<file path="src/rtl/mips_pkg.sv">
// Shared definitions for the MIPS core pipeline: register index width and
// the destination tag carried per stage (also consumed by the bypass mux).
package mips_pkg;

    localparam int REG_W  = 5;
    localparam int BUSY_W = 6;
    localparam logic [REG_W-1:0] REG_ZERO = 5'd0;

    typedef struct packed {
        logic [REG_W-1:0] dst;
        logic             we;
        logic             load;
    } dst_tag_t;

    // $zero is never a real destination, so its write enable is always dropped.
    function automatic dst_tag_t make_tag(input logic [REG_W-1:0] dst,
                                          input logic             we,
                                          input logic             load);
        dst_tag_t t;
        t.dst  = dst;
        t.we   = we & (dst != REG_ZERO);
        t.load = load;
        return t;
    endfunction

endpackage

</file>
<file path="src/rtl/muldiv_busy_ctr.sv">
// Down-counter tracking how long the multi-cycle HI/LO unit stays busy after
// a mult/div issues; reloads on issue and saturates at zero.
module muldiv_busy_ctr
    import mips_pkg::*;
(
    input  logic              clk,
    input  logic              rst,
    input  logic              load,
    input  logic [BUSY_W-1:0] value,
    output logic              busy
);

    logic [BUSY_W-1:0] cnt_q;
    logic [BUSY_W-1:0] cnt_d;

    always_comb begin
        cnt_d = cnt_q;
        if (load) begin
            cnt_d = value;
        end else if (cnt_q != '0) begin
            cnt_d = cnt_q - BUSY_W'(1);
        end
    end

    always_ff @(posedge clk) begin
        if (rst) begin
            cnt_q <= '0;
        end else begin
            cnt_q <= cnt_d;
        end
    end

    assign busy = (cnt_q != '0);

endmodule

</file>
<file path="src/rtl/hazard_ctrl.sv">
// Pipeline interlock and EX/MEM/WB destination-tag tracker for the 5-stage core.
// Define MULDIV_INTERLOCK_EN to add the busy-counter interlock for a multi-cycle HI/LO unit.
module hazard_ctrl
    import mips_pkg::*;
#(
    parameter int MULDIV_LAT = 8
)
(
    input  logic             clk,
    input  logic             rst,
    input  logic             id_valid,
    input  logic [REG_W-1:0] id_rs,
    input  logic [REG_W-1:0] id_rt,
    input  logic             id_rs_used,
    input  logic             id_rt_used,
    input  logic [REG_W-1:0] id_dst,
    input  logic             id_we,
    input  logic             id_is_load,
    input  logic             id_is_muldiv,
    input  logic             id_reads_hilo,
    input  logic             flush,
    output logic             stall,
    output logic             ex_bubble,
    output logic [REG_W-1:0] mem_dst,
    output logic             mem_we,
    output logic [REG_W-1:0] wb_dst,
    output logic             wb_we
);

    dst_tag_t         ex_q,  ex_d;
    logic [REG_W-1:0] mem_dst_q, mem_dst_d;
    logic             mem_we_q,  mem_we_d;
    logic [REG_W-1:0] wb_dst_q,  wb_dst_d;
    logic             wb_we_q,   wb_we_d;

    logic load_use;
    logic muldiv_hz;
    logic rs_hit;
    logic rt_hit;

    // A load still in EX cannot be bypassed yet; one bubble lets it reach MEM.
    always_comb begin
        rs_hit    = id_rs_used & (id_rs == ex_q.dst);
        rt_hit    = id_rt_used & (id_rt == ex_q.dst);
        load_use  = ex_q.we & ex_q.load & (rs_hit | rt_hit);
        stall     = id_valid & ~flush & (load_use | muldiv_hz);
        ex_bubble = stall | flush | ~id_valid;
    end

`ifdef MULDIV_INTERLOCK_EN
    localparam logic [BUSY_W-1:0] MULDIV_VALUE = BUSY_W'(MULDIV_LAT);

    logic md_issue;
    logic md_busy;

    assign md_issue  = ~ex_bubble & id_is_muldiv;
    assign muldiv_hz = md_busy & id_valid & (id_reads_hilo | id_is_muldiv);

    muldiv_busy_ctr u_busy_ctr (
        .clk   (clk),
        .rst   (rst),
        .load  (md_issue),
        .value (MULDIV_VALUE),
        .busy  (md_busy)
    );
`else
    logic unused_hilo;

    assign unused_hilo = id_is_muldiv ^ id_reads_hilo;
    assign muldiv_hz   = 1'b0;
`endif

    always_comb begin
        if (ex_bubble) begin
            ex_d = '0;
        end else begin
            ex_d = make_tag(id_dst, id_we & id_valid, id_is_load);
        end
        mem_dst_d = ex_q.dst;
        mem_we_d  = ex_q.we;
        wb_dst_d  = mem_dst_q;
        wb_we_d   = mem_we_q;
    end

    always_ff @(posedge clk) begin
        if (rst) begin
            ex_q      <= '0;
            mem_dst_q <= '0;
            mem_we_q  <= 1'b0;
            wb_dst_q  <= '0;
            wb_we_q   <= 1'b0;
        end else begin
            ex_q      <= ex_d;
            mem_dst_q <= mem_dst_d;
            mem_we_q  <= mem_we_d;
            wb_dst_q  <= wb_dst_d;
            wb_we_q   <= wb_we_d;
        end
    end

    assign mem_dst = mem_dst_q;
    assign mem_we  = mem_we_q;
    assign wb_dst  = wb_dst_q;
    assign wb_we   = wb_we_q;

endmodule

</file>
<file path="config.mk">
export PLATFORM = asap7
export DESIGN_NAME = hazard_ctrl
export DESIGN_NICKNAME = d
export VERILOG_FILES = /design/src/rtl/mips_pkg.sv /design/src/rtl/muldiv_busy_ctr.sv /design/src/rtl/hazard_ctrl.sv
export SDC_FILE = /design/constraint.sdc
export NUM_CORES = 1
export LEC_CHECK = 0
export ABC_AREA = 0
export BUFFER_PORTS_ARGS = -buffer_cell BUFx2_ASAP7_75t_R
export CAP_MARGIN = 20
export CORE_MARGIN = 1
export CORE_UTILIZATION = 45
export CORNER = WC
export DETAILED_ROUTE_END_ITERATION = 10
export PLACE_DENSITY = 0.76
export SLEW_MARGIN = 10
export SYNTH_ARGS = -nofsm -noshare
export SYNTH_HDL_FRONTEND = slang
export SYNTH_HIERARCHICAL = 1
export SYNTH_MINIMUM_KEEP_SIZE = 0
export SYNTH_SLANG_ARGS = --single-unit
export TNS_END_PERCENT = 5
</file>
<file path="constraint.sdc">
# times in ps, capacitances in fF
create_clock -name clk -period 566 [get_ports clk]
set_clock_uncertainty 5 [all_clocks]
set_input_delay 56.6 -clock clk [delete_from_list [all_inputs] [get_ports clk]]
set_output_delay 56.6 -clock clk [all_outputs]
set_load 2 [all_outputs]
</file>
==> results.sh, run 1 <==
export IMPL_place_congestion=0.542
export IMPL_netlist_area_leader_share_pct=49.4
export IMPL_synth_nets=100
export IMPL_outcome="complete, no violations"
export IMPL_yosysSeqAreaShare_pct=49.4
export IMPL_synth_top_area_cell="DFFHQNx1"
export IMPL_grt_first_pass_wirelength_um=304
export IMPL_cp_slowest_cell="DFFHQNx1"
export IMPL_cts_made_buffers=3
export IMPL_die_h_um=6.99
export IMPL_startpoint_type="register"
export IMPL_relSlewSlack_pct=66.6
export IMPL_worstSkewPairLatency_ps=67
export IMPL_fin_util_pct=63.6
export IMPL_place_inst=146
export IMPL_worst_path_max_fanout=3
export IMPL_die_area_um2=48.9
export IMPL_netlist_instances=75
export IMPL_slowest_delay_ps=112
export IMPL_dp_slack_ps=120
export IMPL_area_delta_synth_final_pct=35.4
export IMPL_drc=0
export IMPL_end_kind="primary output"
export IMPL_fin_ws_ps=38.1
export IMPL_grt_max_degree=14
export IMPL_ys_seq_elements=19
export IMPL_rsz0062_at_grt="no"
export IMPL_instances_no_fill=151
export IMPL_synthesis_area_um2=11.2
export IMPL_max_cap_violations=0
export IMPL_fin_hold_ws_ps=7.96
export IMPL_period_minus_slack_ps=528
export IMPL_tns_ps=0
export IMPL_firstDrtPassIters=2
export IMPL_crit_arrival_ps=466
export IMPL_port_buffers=36
export IMPL_clk_path_buf_depth=2
export IMPL_dpl_hpwl_um=158
export IMPL_cp_cell_sequence="XNOR2x1 > OR4x1 > OR5x1 > NAND2x1 > AND3x1 > BUFx2"
export IMPL_grt_pass1_vias=810
export IMPL_hp_class="in -> reg"
export IMPL_core_area_um2=23.9
export IMPL_grt_total_usage_pct=4.92
export IMPL_p_per_area_nw_per_um2=3540
export IMPL_cts_htree_levels=1
export IMPL_gr_total_overflow=0
export IMPL_initial_core_util_pct=46.9
export IMPL_antenna_left=0
export IMPL_fp_dieW_um=6.99
export IMPL_vias=687
export IMPL_num_rows=18
export IMPL_root_buffer="BUFx2"
export IMPL_critical_path_required_ps=504
export IMPL_fin_crit_sh_pct=93.3
export IMPL_fin_nets=141
export IMPL_n_antenna_cell=0
export IMPL_drive_gt1_share_pct=44.3
export IMPL_cts_tree="done"
export IMPL_irDropWorstVdd_v=0.00160
export IMPL_synth_avg_cell_area_um2=0.149
export IMPL_final_hold_violation_count=0
export IMPL_max_freq_mhz=1890
export IMPL_clk_pin_slew_ps=48
export IMPL_synthTopCellsByArea="DFFHQNx1, XNOR2x1, NOR2x1"
export IMPL_ys_types=14
export IMPL_p_leak_nw=184
export IMPL_drt_iter0_drc=10
export IMPL_crit_type="reg -> out"
export IMPL_drt_wirelength_per_cell_um=1.15
export IMPL_wl_um=174
export IMPL_setup_violations_final=0
export IMPL_worst_pin_slew_ps=107
export IMPL_ios=39
export IMPL_finalMaxSlewViolations=0
export IMPL_cts_sinks=19
export IMPL_viasPerCell=4.55
export IMPL_ys_warn_count=32
-- flip-flops by register name, summed over array words and instances, names as in the netlist --
| register | cells |
|---|---|
| wb_we | 1 |
| mem_we_d | 1 |
| wb_dst | 5 |
| mem_dst_d | 5 |
| mem_dst | 5 |
| mem_we | 1 |
| ex_q | 1 |
-- cell families after synthesis --
| logic type | Yosys count | synth area share (%) |
|---|---|---|
| flip-flops | 19 | 49.4 |
| AND/OR/NAND/NOR | 28 | 28.0 |
| XOR/XNOR | 10 | 15.3 |
| buffers and inverters | 18 | 7.28 |
-- power by group --
part	internal, W	leakage, nW	switching [W]
Sequential	0.0000317	48.7	0.000000525
Combinational	0.00000391	131	0.00000280
Clock	0.00000560	3.77	0.00000891
-- path summary, 6_finish.rpt --
kind | from | to | cells after the start | slack [ps]
worst max-delay path | mem_dst_d[0]$_SDFF_PP0_ | stall | 6 | 38
worst min-delay path | id_is_load | ex_q[0]$_SDFF_PP0_ | 2 | 8
worst max register to register | mem_dst_d[1]$_SDFF_PP0_ | ex_q[0]$_SDFF_PP0_ | 5 | 155
worst min register to register | mem_dst[2]$_SDFF_PP0_ | wb_dst[2]$_SDFF_PP0_ | 1 | 68
-- metrics by stage --
stage               total power (W)  area (µm²)
floorplan                 0.0000371        11.2
global placement          0.0000403        14.8
detailed placement        0.0000404        14.8
CTS                       0.0000537        15.1
global route              0.0000552        15.2
finish                    0.0000537        15.2
-- worst max-delay path, delay by kind of cell (launching register included) --
family	cells	cell delay, ps
buffers and inverters	1	32
and+or+nand+nor	4	213
xor gates and xnor gates	1	43
DFF	1	112
-- synth_stat cells --
cell	n
DFFHQNx1	19
INVx1	17
NOR2x1	12
XNOR2x1	8
AND2x4	6
OR5x1	3
OR4x1	2
XNOR2x2	2
AND3x1	1
AND3x2	1
AND5x2	1
BUFx2	1
NAND2x1	1
OR3x1	1
-- repair_timing --
item                                   in CTS  in global routing
resized for setup                           0                  0
setup buffers                               0                  0
endpoints found under the hold margin       0                  1
hold buffers                                0                  1
-- cell usage in the layout, fill, tap and decap left out, drive strengths merged --
master,Yosys,final
OR3,1,1
AND3,2,2
AND2,6,6
BUF,1,41
INV,17,17
XNOR2,10,10
OR5,3,3
NOR2,12,12
AND5,1,1
DFFHQN,19,19
NAND2,1,1
OR4,2,2
-- per-layer routing --
metal	wire, µm	share of wire (%)	up-vias	global-route usage [%]
M1	-	-	292	-
M2	50	29	330	7.70
M3	88	51	44	10.3
M4	18	10	21	2.70
M5	17	9.8	0	3.45
M6	0	0	0	0
M7	0	0	-	0
-- layout make-up --
cell class                 count  area (µm²)
clock buffer                   4       0.292
tap                           36        1.05
multi-input combinational     38        4.86
inverter                      17       0.744
timing repair buffer          37        2.70
fill                         132        8.70
sequential                    19        5.54
No activity file was read; power rests on OpenSTA's default activity.
==> run 2, diff against run 1 <==
CORE_UTILIZATION = 50   (was 45)
PLACE_DENSITY = 0.83   (was 0.76)
==> results.sh, run 2 (same netlist as run 1, synthesis figures left out) <==
export IMPL_outcome="complete, no violations"
export IMPL_final_hold_violation_count=0
export IMPL_finalMaxSlewViolations=0
export IMPL_p_per_area_nw_per_um2=3550
export IMPL_port_buffers=36
export IMPL_rr_startpoint="mem_dst_d[0]$_SDFF_PP0_"
export IMPL_viasPerCell=4.78
export IMPL_worstSkewPairLatency_ps=67
export IMPL_gr_total_overflow=0
export IMPL_setup_worst_path_start="mem_dst_d[0]$_SDFF_PP0_"
export IMPL_use_m3_pct=11.5
export IMPL_ios=39
export IMPL_cts_htree_levels=1
export IMPL_rsz0062_at_grt="no"
export IMPL_initial_core_util_pct=52.0
export IMPL_p_sw_w=0.0000122
export IMPL_antenna_left=0
export IMPL_layout_common_cells="BUFx2, DFFHQNx1, INVx1"
export IMPL_combPwrFrac_pct=12.7
export IMPL_relSlewSlack_pct=67.6
export IMPL_die_area_um2=45.4
export IMPL_use_m2_pct=7.20
export IMPL_cell_internal_pwr_w=0.0000413
export IMPL_max_cap_violations=0
export IMPL_worst_pin_slew_ps=104
export IMPL_slowest_delay_ps=112
export IMPL_irDropWorstVdd_v=0.00140
export IMPL_grt_total_usage_pct=5.22
export IMPL_clk_path_buf_depth=2
export IMPL_layout_commonest_cell="BUFx2"
export IMPL_drt_wirelength_per_cell_um=1.15
export IMPL_max_freq_mhz=1870
export IMPL_p_leak_nw=184
export IMPL_fin_nets=141
export IMPL_period_minus_slack_ps=534
export IMPL_m3_wirelength_um=84
export IMPL_place_congestion=0.504
export IMPL_clk_pin_slew_ps=48
export IMPL_num_rows=17
export IMPL_reg2reg_to="mem_dst_d[1]$_SDFF_PP0_"
export IMPL_cts_resized=0
export IMPL_wl_m2_um=46
export IMPL_root_buffer="BUFx2"
export IMPL_area_delta_synth_final_pct=34.9
export IMPL_startpoint_type="register"
export IMPL_wl_um=171
export IMPL_critical_path_required_ps=504
export IMPL_cp_cell_sequence="XNOR2x1 > OR4x1 > OR5x1 > NAND2x1 > AND3x1 > BUFx2"
export IMPL_cts_sinks=19
export IMPL_tns_ps=0
export IMPL_drive_gt1_share_pct=44.3
export IMPL_r2r_cells=5
export IMPL_setup_violations_final=0
export IMPL_whs_path_depth=2
export IMPL_fin_crit_sh_pct=94.3
export IMPL_worst_path_max_fanout=3
export IMPL_grt_max_degree=14
export IMPL_drc=0
export IMPL_seqPwrFrac_pct=60.3
export IMPL_fillers=111
export IMPL_vias=712
export IMPL_cp_slowest_cell="DFFHQNx1"
export IMPL_n_antenna_cell=0
export IMPL_fin_util_pct=70.1
export IMPL_firstDrtPassIters=1
export IMPL_dp_slack_ps=115
export IMPL_cts_tree="done"
export IMPL_core_area_um2=21.6
export IMPL_hp_class="in -> reg"
export IMPL_grt_pass1_vias=805
export IMPL_dpl_hpwl_um=154
export IMPL_crit_type="reg -> out"
export IMPL_cts_made_buffers=3
export IMPL_fin_ws_ps=32.1
export IMPL_p_clk_share_pct=27.1
export IMPL_end_kind="primary output"
export IMPL_dr_wl_m4_um=27
export IMPL_use_m4_pct=4.08
export IMPL_grt_first_pass_wirelength_um=281
export IMPL_regToRegSetupSlack_ps=152
export IMPL_fp_dieW_um=6.74
export IMPL_busiest_layer="M3"
export IMPL_critPathCapture="stall"
export IMPL_crit_arrival_ps=472
export IMPL_switching_share_pct=22.7
export IMPL_drt_iter0_drc=0
export IMPL_die_h_um=6.74
[run 2: worst min-delay path by stage]
| stage | from | endpoint |
|---|---|---|
| 4_1_cts | id_we | mem_we_d$_SDFF_PP0_ |
| 2_1_floorplan | rst | mem_dst[3]$_SDFF_PP0_ |
| 3_3_place_gp | mem_dst[2]$_SDFF_PP0_ | wb_dst[2]$_SDFF_PP0_ |
| 5_1_grt | id_is_load | ex_q[0]$_SDFF_PP0_ |
| 3_5_place_dp | mem_dst[1]$_SDFF_PP0_ | wb_dst[1]$_SDFF_PP0_ |
| 6_report | id_is_load | ex_q[0]$_SDFF_PP0_ |
[run 2: layout make-up]
| cell class | count | area (µm²) | area share, % |
|---|---|---|---|
| sequential | 19 | 5.54 | 36.6 |
| timing repair buffer | 37 | 2.70 | 17.8 |
| multi-input combinational | 38 | 4.86 | 32.1 |
| clock buffer | 4 | 0.292 | 1.93 |
| tap | 34 | 0.991 | 6.56 |
| inverter | 17 | 0.744 | 4.92 |
[run 2: worst max-delay path, delay by kind of cell, from the launching register on]
| family | cells | cell delay [ps] |
|---|---|---|
| buffers and inverters | 1 | 32 |
| DFF | 1 | 112 |
| and+or+nand+nor | 4 | 217 |
| xor gates and xnor gates | 1 | 43 |
[run 2: stage by stage]
step / cell area, µm² / hold WS, ps / instances / power [W]
after floorplan: 11.2 / 44.4 / 75 / 0.0000371
after global placement: 14.8 / 74.5 / 144 / 0.0000403
after detailed placement: 14.8 / 75.5 / 144 / 0.0000404
after CTS: 15.0 / 1.98 / 148 / 0.0000538
after global routing: 15.1 / 3.61 / 149 / 0.0000550
final: 15.1 / 9.04 / 149 / 0.0000536
[run 2: power by group through the flow]
stage	registers, W	logic, W	clock network [W]
final	0.0000323	0.00000680	0.0000145
after global routing	0.0000324	0.00000707	0.0000155
after CTS	0.0000323	0.00000676	0.0000147
after floorplan	0.0000336	0.00000351	0
after global placement	0.0000337	0.00000659	0
after detailed placement	0.0000337	0.00000675	0
[run 2: repair_timing]
item / CTS / global route
setup buffers: 0 / 0
hold buffers: 0 / 1
endpoints found under the hold margin: 0 / 1
[run 2: metal layers]
layer | up-vias | share of wire [%]
M3 | 53 | 49
M1 | 291 | -
M5 | 0 | 7.0
M7 | - | 0
M4 | 20 | 16
M2 | 348 | 27
M6 | 0 | 0
==> run 3, diff against run 2 <==
BUFFER_PORTS_ARGS = default   (was -buffer_cell BUFx2_ASAP7_75t_R)
CORE_UTILIZATION = 64   (was 50)
DONT_BUFFER_PORTS = 1   (was default)
PLACE_DENSITY = 0.82   (was 0.83)
==> results.sh, run 3 (same netlist as run 1, synthesis figures left out) <==
export IMPL_max_cap_violations=0
export IMPL_port_buffers=0
export IMPL_layout_common_cells="DFFHQNx1, INVx1, NOR2x1"
export IMPL_viasPerCell=5.01
export IMPL_drive_gt1_share_pct=25.6
export IMPL_worstSkewPairLatency_ps=67
export IMPL_critical_path_required_ps=504
export IMPL_grt_first_pass_wirelength_um=243
export IMPL_slowest_delay_ps=113
export IMPL_cts_resized=0
export IMPL_initial_core_util_pct=66.6
export IMPL_layout_commonest_cell="DFFHQNx1"
export IMPL_core_area_um2=16.8
export IMPL_fin_nets=112
export IMPL_crit_type="reg -> out"
export IMPL_setup_violations_final=0
export IMPL_seqPwrFrac_pct=57.6
export IMPL_cts_htree_levels=1
export IMPL_cell_internal_pwr_w=0.0000444
export IMPL_final_hold_violation_count=0
export IMPL_combPwrFrac_pct=8.1
export IMPL_wl_um=158
export IMPL_worst_path_max_fanout=3
export IMPL_antenna_left=0
export IMPL_startpoint_type="register"
export IMPL_rsz0062_at_grt="no"
export IMPL_p_clk_share_pct=34.3
export IMPL_max_freq_mhz=1950
export IMPL_p_per_area_nw_per_um2=4310
export IMPL_place_congestion=0.494
export IMPL_num_rows=15
export IMPL_dp_slack_ps=139
export IMPL_worst_pin_slew_ps=98.8
export IMPL_cp_slowest_cell="DFFHQNx1"
export IMPL_end_kind="primary output"
export IMPL_post_cts_setup_buffer_count=0
export IMPL_clk_path_buf_depth=2
export IMPL_vias=581
export IMPL_crit_arrival_ps=450
export IMPL_hp_class="in -> reg"
export IMPL_cts_sinks=19
export IMPL_cts_tree="done"
export IMPL_die_h_um=6.19
export IMPL_fin_crit_sh_pct=90.4
export IMPL_grt_total_usage_pct=5.49
export IMPL_switching_share_pct=20.7
export IMPL_cts_hold_buf=8
export IMPL_grt_pass1_vias=624
export IMPL_irDropWorstVdd_v=0.00194
export IMPL_finalMaxSlewViolations=0
export IMPL_fp_dieW_um=6.19
export IMPL_die_area_um2=38.3
export IMPL_cp_cell_sequence="XNOR2x1 > OR4x1 > OR5x1 > NAND2x1 > AND3x1"
export IMPL_gr_total_overflow=0
export IMPL_drt_wirelength_per_cell_um=1.36
export IMPL_ios=39
export IMPL_path_delay_family="simple AND/OR/NAND/NOR gates"
export IMPL_p_leak_nw=144
export IMPL_clk_pin_slew_ps=51
export IMPL_root_buffer="BUFx2"
export IMPL_area_delta_synth_final_pct=16.1
export IMPL_fin_ws_ps=54.4
export IMPL_n_antenna_cell=0
export IMPL_firstDrtPassIters=2
export IMPL_drt_iter0_drc=5
export IMPL_period_minus_slack_ps=512
export IMPL_p_sw_w=0.0000116
export IMPL_relSlewSlack_pct=69.1
export IMPL_dpl_hpwl_um=137
export IMPL_tns_ps=0
export IMPL_grt_max_degree=13
export IMPL_drc=0
export IMPL_critPathBufInv=0
export IMPL_outcome="complete, no violations"
export IMPL_cts_made_buffers=3
[run 3: cell types whose count changed in the layout (fill, tap and decap cells not counted)]
cell,before,now
BUFx10,0,1
BUFx2,41,11
[run 3: path summary, 6_finish.rpt]
kind	from	cells past startpoint	slack (ps)	end
worst min register to register	mem_dst[0]$_SDFF_PP0_	1	72	wb_dst[0]$_SDFF_PP0_
worst min-delay path	id_we	2	6	mem_we_d$_SDFF_PP0_
worst max register to register	mem_dst_d[1]$_SDFF_PP0_	5	150	mem_dst_d[3]$_SDFF_PP0_
worst max-delay path	mem_dst_d[0]$_SDFF_PP0_	5	54	stall
[run 3: per-stage QoR]
step	area [µm²]	hold slack [ps]	utilization (%)	instances	total power [W]
6_report	13.0	5.54	77.3	116	0.0000561
5_1_grt	13.0	1.18	77.3	116	0.0000573
4_1_cts	13.0	2.73	77.3	116	0.0000562
3_5_place_dp	12.0	45.7	71.3	104	0.0000370
3_3_place_gp	12.0	45.8	71.3	104	0.0000369
2_1_floorplan	11.2	44.4	-	75	0.0000371
[run 3: final cells by class]
| cell class | instances | area (µm²) |
|---|---|---|
| sequential | 19 | 5.54 |
| clock buffer | 4 | 0.423 |
| tap | 30 | 0.875 |
| timing repair buffer | 8 | 0.583 |
| inverter | 17 | 0.744 |
| multi-input combinational | 38 | 4.86 |
| fill | 68 | 3.82 |
[run 3: power by group through the flow]
stage | clock [W] | combinational, W | sequential [W]
CTS | 0.0000193 | 0.00000456 | 0.0000323
global placement | 0 | 0.00000324 | 0.0000337
finish | 0.0000192 | 0.00000457 | 0.0000323
detailed placement | 0 | 0.00000330 | 0.0000337
global route | 0.0000202 | 0.00000474 | 0.0000323
floorplan | 0 | 0.00000351 | 0.0000336
[run 3: routing by layer]
layer	track usage [%]	wire length, µm	part of all wire [%]
M4	5.04	27	17
M5	3.84	19	12
M3	11.8	76	48
M7	0	0	0
M2	6.52	34	22
M6	0	0	0
[run 3: worst register-to-register path: stages, from the launching register on]
cell      delay (ps)
DFFHQNx1         114
XNOR2x1           44
OR4x1             60
OR5x1             83
AND5x2            69
AND2x4            39
